**config.mk**
```make
export PLATFORM = ihp-sg13g2
export DESIGN_NAME = demux_1x16
export DESIGN_NICKNAME = d
export VERILOG_FILES = /design/src/rtl/demux_1x16.sv
export SDC_FILE = /design/constraint.sdc
export NUM_CORES = 1
export LEC_CHECK = 0
export BUFFER_PORTS_ARGS = -buffer_cell sg13g2_buf_2
export CORE_AREA = 35 35 98 101
export DETAILED_ROUTE_END_ITERATION = 12
export DIE_AREA = 0 0 133 136
export PLACE_DENSITY = 0.59
export SLEW_MARGIN = 20
export SYNTH_ARGS = -nofsm -noshare
export SYNTH_HDL_FRONTEND = slang
export SYNTH_SLANG_ARGS = --single-unit
```
**constraint.sdc**
```tcl
create_clock -name clk -period 0.8 [get_ports clk]
set_input_delay 0.04 -clock clk [delete_from_list [all_inputs] [get_ports clk]]
set_output_delay 0.04 -clock clk [all_outputs]
set_load 0.005 [all_outputs]
```
**src/rtl/demux_1x16.sv**
```systemverilog
// -----------------------------------------------------------------------------
// demux_1x16
//   Registered 1-to-16 demultiplexer. The data bit IN is routed to the bit of
//   Y selected by S, and every other bit of Y is driven low. The routing is a
//   two-level tree of 1-to-4 cells: S[3:2] picks a group of four outputs and
//   S[1:0] picks the bit inside that group. One flop stage sits on the output,
//   so nothing on the inputs reaches Y combinationally.
//
//   There is no valid/ready handshake on this block. A new S/IN pair is taken
//   on every rising clk edge and its routed result shows up on Y after that
//   same edge (one cycle of latency, one pair per cycle).
//
// Ports
//   clk  in   1   clock, all state updates on the rising edge
//   rst  in   1   synchronous active-high reset, clears Y, wins over S/IN
//   S    in   4   binary index of the destination bit of Y
//   IN   in   1   data bit to be routed
//   Y    out  16  registered one-hot (IN=1) or all-zero (IN=0) output
// -----------------------------------------------------------------------------

// -----------------------------------------------------------------------------
// demux_1x4
//   Combinational 1-to-4 demux cell: Y[k] = IN when S == k, else 0.
//
// Ports
//   S    in   2   select
//   IN   in   1   data bit
//   Y    out  4   routed output
// -----------------------------------------------------------------------------
module demux_1x4 (
  input  logic [1:0] S,
  input  logic       IN,
  output logic [3:0] Y
);

  always_comb begin
    Y    = 4'b0000;
    Y[S] = IN;
  end

endmodule

module demux_1x16 (
  input  logic        clk,
  input  logic        rst,
  input  logic [3:0]  S,
  input  logic        IN,
  output logic [15:0] Y
);

  // Group enables from the first stage; at most one is high.
  logic [3:0]  g;
  // Unregistered tree output, d[i] = IN & (S == i).
  logic [15:0] d;

  demux_1x4 u_stage1 (
    .S  (S[3:2]),
    .IN (IN),
    .Y  (g)
  );

  // Cell j covers outputs 4j..4j+3, so S = 0 lands on bit 0 and S = 15 on
  // bit 15.
  for (genvar j = 0; j < 4; j++) begin : g_stage2
    demux_1x4 u_cell (
      .S  (S[1:0]),
      .IN (g[j]),
      .Y  (d[4*j +: 4])
    );
  end

  // The whole word is reloaded each edge, so the previously selected bit
  // clears on the same edge the new one sets.
  always_ff @(posedge clk) begin
    if (rst) begin
      Y <= 16'h0000;
    end else begin
      Y <= d;
    end
  end

endmodule

```
# [After elaboration in Yosys (flattened, before gate mapping)]
# Index checks and enable logic that the tools add are counted.
[op_classes] reduce_logical=2 magnitude_cmp=4 mux=4 n_bitwise=5
[op_table] operator="$and A4 B4 Y4" count=5
[op_table] operator="$lt A2 B3 Y1 const B" count=2
[op_table] operator="$demux W1 S2" count=2
[op_table] operator="$ge A2 B1 Y1 const B" count=2
[op_table] operator="$logic_and A1 B1 Y1" count=2
[op_table] operator="$mux W1" count=2
[totals] register_bits=16 output_inout_bits=16 wordCells=16 input_bits=7

# [Logic depth before layout (Yosys ltp)]
# Gate-level depths: netlist (run 1).
[depth] ltp_word=6 mapped_depth=3 depth_no_buf=2

# [Modules after synthesis]
# Synthesis (run 1) repeated with hierarchy kept, for this count alone.
[unflattened] hier_cells=68 area_unflattened_um2=1413.4
[by_module_without_submodules] mod="demux_1x16" cells_each=34 area_each_um2=1017.9 n_inst=1
[by_module_without_submodules] mod="demux_1x4 (g_stage2[0].u_cell ...)" cells_each=7 area_each_um2=83.5 n_inst=4
[by_module_without_submodules] mod="demux_1x4 (u_stage1)" cells_each=6 area_each_um2=61.7 n_inst=1

# [Worst setup path after synthesis (run 1)]
# Ideal clock, no wire load.
[synth_timing] path_type="input to register" from="input port rst" to="register Y[13]" setup_time_ps=131 arrival_ps=301 t_required_ps=669 setup_slack_ps=368 n_path_buf=1 stages=3 path_cell_list="nand3b_1 > buf_4 > nor3_1"
[synth_rtl] item="start: declaration" line_no="45" text="input logic rst,"
[synth_rtl] item="end signal: assignment" line_no="76" text="Y <= 16'h0000;"
[synth_rtl] item="end signal: assignment" line_no="78" text="Y <= d;"
[synth_rtl] item="end: declaration" line_no="48" text="output logic [15:0] Y"

# [Worst setup path after layout (run 1)]
[layout_timing] from="input port S[2]" to="register Y[5]"
[layout_via] elab_chain_cells=6
[layout_lines] item="start: declaration" line_no="46" text="input logic [3:0] S,"
[layout_lines] item="$lt A2 B3 Y1 (not written as such) / $ge A2 B1 Y1 (equally long branches)" line_no="38" text="Y[S] = IN;"
[layout_lines] item="$logic_and A1 B1 Y1 (not written as such)" line_no="38"
[layout_lines] item="$mux W1 (not written as such)" line_no="38"
[layout_lines] item="$demux W1 S2 (*)" line_no="38"
[layout_lines] item="$and A4 B4 Y4 (no line) (*) (2 in series)"
# Every way passes the cells marked *; elsewhere a longest branch is shown, timed or not.
# A chain may end at the register's enable or synchronous reset.

==> flow_summary.yaml, run 1 <==
status:
  outcome: "complete, no violations"
logic_synthesis:
  synth_seq_cells: 16
  ys_seq_area_share_pct: 74.10
  yosys_warnings: 1
  postSynthCellCount: 43
  syn_area_um2: 1058
  synth_cell_types: 12
  syn_avg_cell_area_um2: 24.60
timing:
  drv_fanout: 0
  tightest_slew_ps: 262.8
  fin_crit_ps: 513.6
  maxSlewViolCount: 0
  setup_tns_ps: 0
  fmax_ghz: 1.947
  relSlewSlack_pct: 89.52
  rsz0062_at_grt: "false"
  finalCritPeriodShare_pct: 64.21
  timing.final.ws_setup_ps: 286.4
  setup_viol: 0
  hold_viol_final: 0
global_routing:
  track_usage_pct: 1.782
  antenna_found_initial: 0
  grt_pass1_vias: 419
  grt_pass1_wl_um: 3067
  gr-total-overflow: 0
  grt_max_degree: 9
cells_and_area:
  regMostFlops: "Y"
  fillers: 261
  final_nets: 93
  reg.largest.list: "Y (16)"
  n_antenna_cell: 0
  syn2layout_area_growth_pct: 30.53
  multi_input_area_um2: 223.2
  final_common_cell: "buf_2"
  final_cell_mix: "buf_2 (27), dfrbpq_1 (16), tiehi (16), nor3_1 (12), nor4_1 (4)"
  regArea_um2: 783.8
  stdcell_area_um2: 1381
  drive_above_1_share_pct: 33.33
  largest_reg_flops: 16
clocking:
  postCtsSetupBuffers: 0
  cts_hold_buf: 0
  cts-root-buf: "buf_2"
  cts_tree: "built"
  cts_num_sinks: 16
  clk_pin_slew_ps: 50
  cts_buffer_depth: 2
  h-tree-depth: 2
  numCtsBuffers: 5
  ctsResizeCount: 0
routing:
  drt_iter0_drc: 11
  viasPerCell: 4.655
  vias: 391
  post-route-drc-count: 0
  antenna_left: 0
  routed_wl_um: 2252
  dr.pass1.iters: 3
  wl_per_cell_um: 26.81
power:
  powerDensity_nw_per_um2: 1037
  leakage_uw: 0.1518
  peakVddDrop_uv: 3270
setup_path:
  required_ps: 830
  cp-end-kind: "flip-flop"
  path_depth: 3
  worst_setup_path_start_kind: "input pin"
  critPathArrivalTime_ps: 540
  path_cells: "buf_2, nand3b_1, nor3_1"
  critPathBufInv: 1
  max_stage_delay_ps: 250
  crit_type: "input pin to flip-flop"
  critical_path.max_fanout: 8
  crit_family: "simple AND/OR/NAND/NOR gates"
  cp_slowest_cell: "nand3b_1"
die:
  start_util_pct: 27.81
  die_w_um: 133
  taps: 0
  rows: 16
  die_y_um: 136
  core-area_um2: 3803
  dieArea_um2: 18090
  io_pins: 23
placement:
  post-place-ws_ps: 103.3
  place_area_um2: 1335
  io_buffers: 22
  dp_hpwl_um: 1921
  gp_congestion: 0.4800
min_path:
  hp-class: "input pin to flip-flop"
  holdPathEnd: "Y[2]"
  min_from: "S[2]"
  holdPathStages: 2
run:
  maxCapViolCount: 0
[cells in the mapped netlist]
| master | number | share of area (%) |
|---|---|---|
| buf_4 | 1 | 1.4 |
| nand2b_1 | 3 | 2.6 |
| nand2b_2 | 1 | 1.4 |
| nand3b_1 | 1 | 1.2 |
| tiehi | 1 | 0.69 |
| nor4_1 | 4 | 4.1 |
| nor3_1 | 12 | 10 |
| dfrbpq_1 | 16 | 74 |
| buf_8 | 1 | 2.2 |
| inv_1 | 1 | 0.51 |
| or2_1 | 1 | 0.86 |
| nand2_1 | 1 | 0.69 |
[cell families (layout without fill, tap and decap cells)]
| group | Yosys count | in the layout | synth area share [%] |
|---|---|---|---|
| DFF | 16 | 16 | 74.10 |
| and+or+nand+nor | 23 | 23 | 21.10 |
| other | 1 | 16 | 0.6861 |
| buffers and inverters | 3 | 29 | 4.117 |
[per-stage QoR]
stage	power, uW	cells	utilization [%]	hold WS (ps)
finish	1432	84	36.31	26.13
global route	1478	84	36.31	14.16
CTS	1446	84	36.31	19.87
detailed placement	1160	79	35.11	216.4
global placement	1159	79	35.11	208.6
floorplan	1140	58	-	100.7
[routing by layer]
layer   vias up  global-route usage [%]  routed length (um)
Metal3        2                   3.068                1042
Metal1      228                       -                   -
Metal4        0                       0                   6
Metal2      161                   4.184                1203
Metal5        -                       0                   0
[worst max-delay path by stage]
stage          start    end  slack [ps]
2_1_floorplan    rst  Y[13]         370
3_3_place_gp    S[2]   Y[4]         120
3_5_place_dp    S[2]   Y[5]         100
4_1_cts         S[2]   Y[5]         290
5_1_grt         S[2]   Y[5]         230
6_report        S[2]   Y[5]         290
[where the power goes]
| group | internal [uW] | total [uW] | switching [uW] |
|---|---|---|---|
| Clock | 123 | 287 | 164 |
| Combinational | 20.6 | 56.7 | 36.1 |
| Sequential | 1090 | 1090 | 0.933 |
[cell type report]
| cell class | instances | area share, % |
|---|---|---|
| flip-flops and latches | 16 | 56.77 |
| multi-input cells | 23 | 16.16 |
| repair buffers | 23 | 14.98 |
| tie cells | 16 | 8.410 |
| clock buffers | 5 | 3.285 |
| inverters | 1 | 0.3942 |
Power figures use the tool's default switching activity.
==> run 2, diff against run 1 <==
--- a/config.mk
+++ b/config.mk
@@ -5,11 +5,12 @@
 export SDC_FILE = /design/constraint.sdc
 export NUM_CORES = 1
 export LEC_CHECK = 0
+export ABC_AREA = 1
 export BUFFER_PORTS_ARGS = -buffer_cell sg13g2_buf_2
 export CORE_AREA = 35 35 98 101
 export DETAILED_ROUTE_END_ITERATION = 12
 export DIE_AREA = 0 0 133 136
-export PLACE_DENSITY = 0.59
+export PLACE_DENSITY = 0.58
 export SLEW_MARGIN = 20
 export SYNTH_ARGS = -nofsm -noshare
 export SYNTH_HDL_FRONTEND = slang
==> run 2 against run 1 <==
  * Sequential share of layout area is the same
  * Count of clock-buffer cells in the layout is the same
  * Via count shrank 4.1%
  * Fmax grew 6.5%
  * Global-route usage is essentially flat
  * Non-clock buffer count shrank 1
  * Largest cell class unchanged
  * Core utilization is the same
==> flow_summary.yaml, run 2 <==
power:
  intPower_uw: 1228
  seqPwrFrac_pct: 76.4
  powerDensity_nw_per_um2: 1031
  leakage_uw: 0.1541
  p_sw_uw: 195.7
  netSwitchingFraction_pct: 13.74
  p_comb_share_pct: 3.7
  power_frac_clock_pct: 19.9
  peakVddDrop_uv: 2786
setup_path:
  worst_setup_path_start_kind: "flip-flop"
  cp_slowest_cell: "dfrbpq_1"
  cp-end-kind: "output pin"
  required_ps: 760
  path_cells: "buf_2"
  crit_type: "flip-flop to output pin"
  crit_family: "flip-flops"
  critPathBufInv: 1
  critPathArrivalTime_ps: 440
  critical_path.max_fanout: 1
  max_stage_delay_ps: 180
cells_and_area:
  syn2layout_area_growth_pct: 34.45
  regArea_um2: 783.8
  drive_above_1_share_pct: 36.36
  fin_cells: 88
  multi_input_area_um2: 196.0
  final_cell_mix: "buf_2 (27), dfrbpq_1 (16), tiehi (16), nor2_1 (16), nand3_1 (6)"
  reg.largest.list: "Y (16)"
  fillers: 260
  final_common_cell: "buf_2"
  regMostFlops: "Y"
  final_nets: 97
  n_antenna_cell: 0
  stdcell_area_um2: 1381
  largest_reg_flops: 16
clocking:
  cts_hold_buf: 0
  ctsResizeCount: 0
  numCtsBuffers: 5
  postCtsSetupBuffers: 0
  clk_pin_slew_ps: 50
  cts_buffer_depth: 2
  h-tree-depth: 2
  cts_num_sinks: 16
  cts_tree: "built"
  cts-root-buf: "buf_2"
logic_synthesis:
  syn_area_um2: 1027
  ys_seq_area_share_pct: 76.33
  ys_top_cells_by_count: "dfrbpq_1 (16), nor2_1 (16), nand3_1 (6)"
  synth.top_cell.area_share_pct: 76.33
  synth_flop_cell: "dfrbpq_1"
  synth_seq_cells: 16
  synth_cell_types: 8
  yosys_warnings: 1
  syn_avg_cell_area_um2: 22.33
  postSynthCellCount: 46
  yosys.area.top_type: "dfrbpq_1"
  synthTopCellsByArea: "dfrbpq_1 (76%), nor2_1 (11%), nand3_1 (5.3%), inv_4 (3.2%), nand2_1 (1.4%)"
run:
  maxCapViolCount: 0
die:
  start_util_pct: 27.00
  core-area_um2: 3803
  dieArea_um2: 18090
  rows: 16
  taps: 0
  die_w_um: 133
  io_pins: 23
  die_y_um: 136
routing:
  viasPerCell: 4.261
  wl_metal4_um: 13
  wl_metal2_um: 1279
  vias: 375
  drt_iter0_drc: 20
  dr.pass1.iters: 4
  post-route-drc-count: 0
  routed_wl_um: 2287
  dr_wl_metal3_um: 994
  antenna_left: 0
  wl_per_cell_um: 25.99
timing:
  finalCritPeriodShare_pct: 60.27
  fmax_ghz: 2.074
  timing.final.ws_setup_ps: 317.9
  tightest_slew_ps: 178.4
  hold_viol_final: 0
  relSlewSlack_pct: 92.88
  setup_tns_ps: 0
  rsz0062_at_grt: "false"
  maxSlewViolCount: 0
  setup_viol: 0
  fin_crit_ps: 482.1
  drv_fanout: 0
placement:
  io_buffers: 22
  place_area_um2: 1335
  post-place-ws_ps: 248.9
  gp_congestion: 0.5091
  dp.cells: 83
  dp_hpwl_um: 1976
min_path:
  hp-class: "input pin to flip-flop"
global_routing:
  antenna_found_initial: 0
  track_usage_pct: 1.832
  grt_pass1_vias: 388
  gr-total-overflow: 0
  grt_pass1_wl_um: 3146
  grt_max_degree: 5
status:
  outcome: "complete, no violations"
==> run 2: cell types whose count changed after synthesis, sizes merged <==
cell    change
buf         -2
nor2       +17
inv         +3
nand2       +1
nand3       +6
nand2b      -4
nor3       -12
nand3b      -1
or2         -1
nor4        -4
==> run 2: kinds of logic after synthesis <==
family                 Yosys count  synth area share, %
buffers and inverters            4                3.887
AND/OR/NAND/NOR                 25                19.08
flip-flops                      16                76.33
other                            1               0.7067
==> run 2: through the flow <==
stage	utilization, %	total power, uW	hold WS [ps]
floorplan	-	1127	161.7
global placement	35.11	1155	261.4
detailed placement	35.11	1156	265.8
CTS	36.31	1439	74.39
global route	36.31	1475	80.90
finish	36.31	1424	91.19
==> run 2: area by class of cell <==
class                      count  share of cell area (%)
timing repair buffer          22                   14.45
clock buffer                   5                   3.285
inverter                       4                   2.891
multi-input combinational     25                   14.19
tie                           16                   8.410
sequential                    16                   56.77
==> run 2: per-layer routing <==
layer,global-route usage (%),part of all wire (%)
Metal4,0,0.57
Metal3,2.951,43
Metal2,4.564,56
Metal5,0,0
==> run 2: power by group through the flow <==
| stage | clock (uW) | sequential [uW] | combinational (uW) |
|---|---|---|---|
| after global placement | 0 | 1100 | 51.1 |
| after detailed placement | 0 | 1100 | 52.5 |
| after global routing | 328 | 1090 | 60.0 |
| after floorplan | 0 | 1100 | 23.3 |
| final | 283 | 1090 | 52.7 |
| after CTS | 298 | 1090 | 52.6 |
==> run 2: final timing paths <==
path              from  cells past startpoint  endpoint  slack (ps)
setup / recovery  Y[9]                      1      Y[9]         320
hold / removal      IN                      3      Y[3]          90
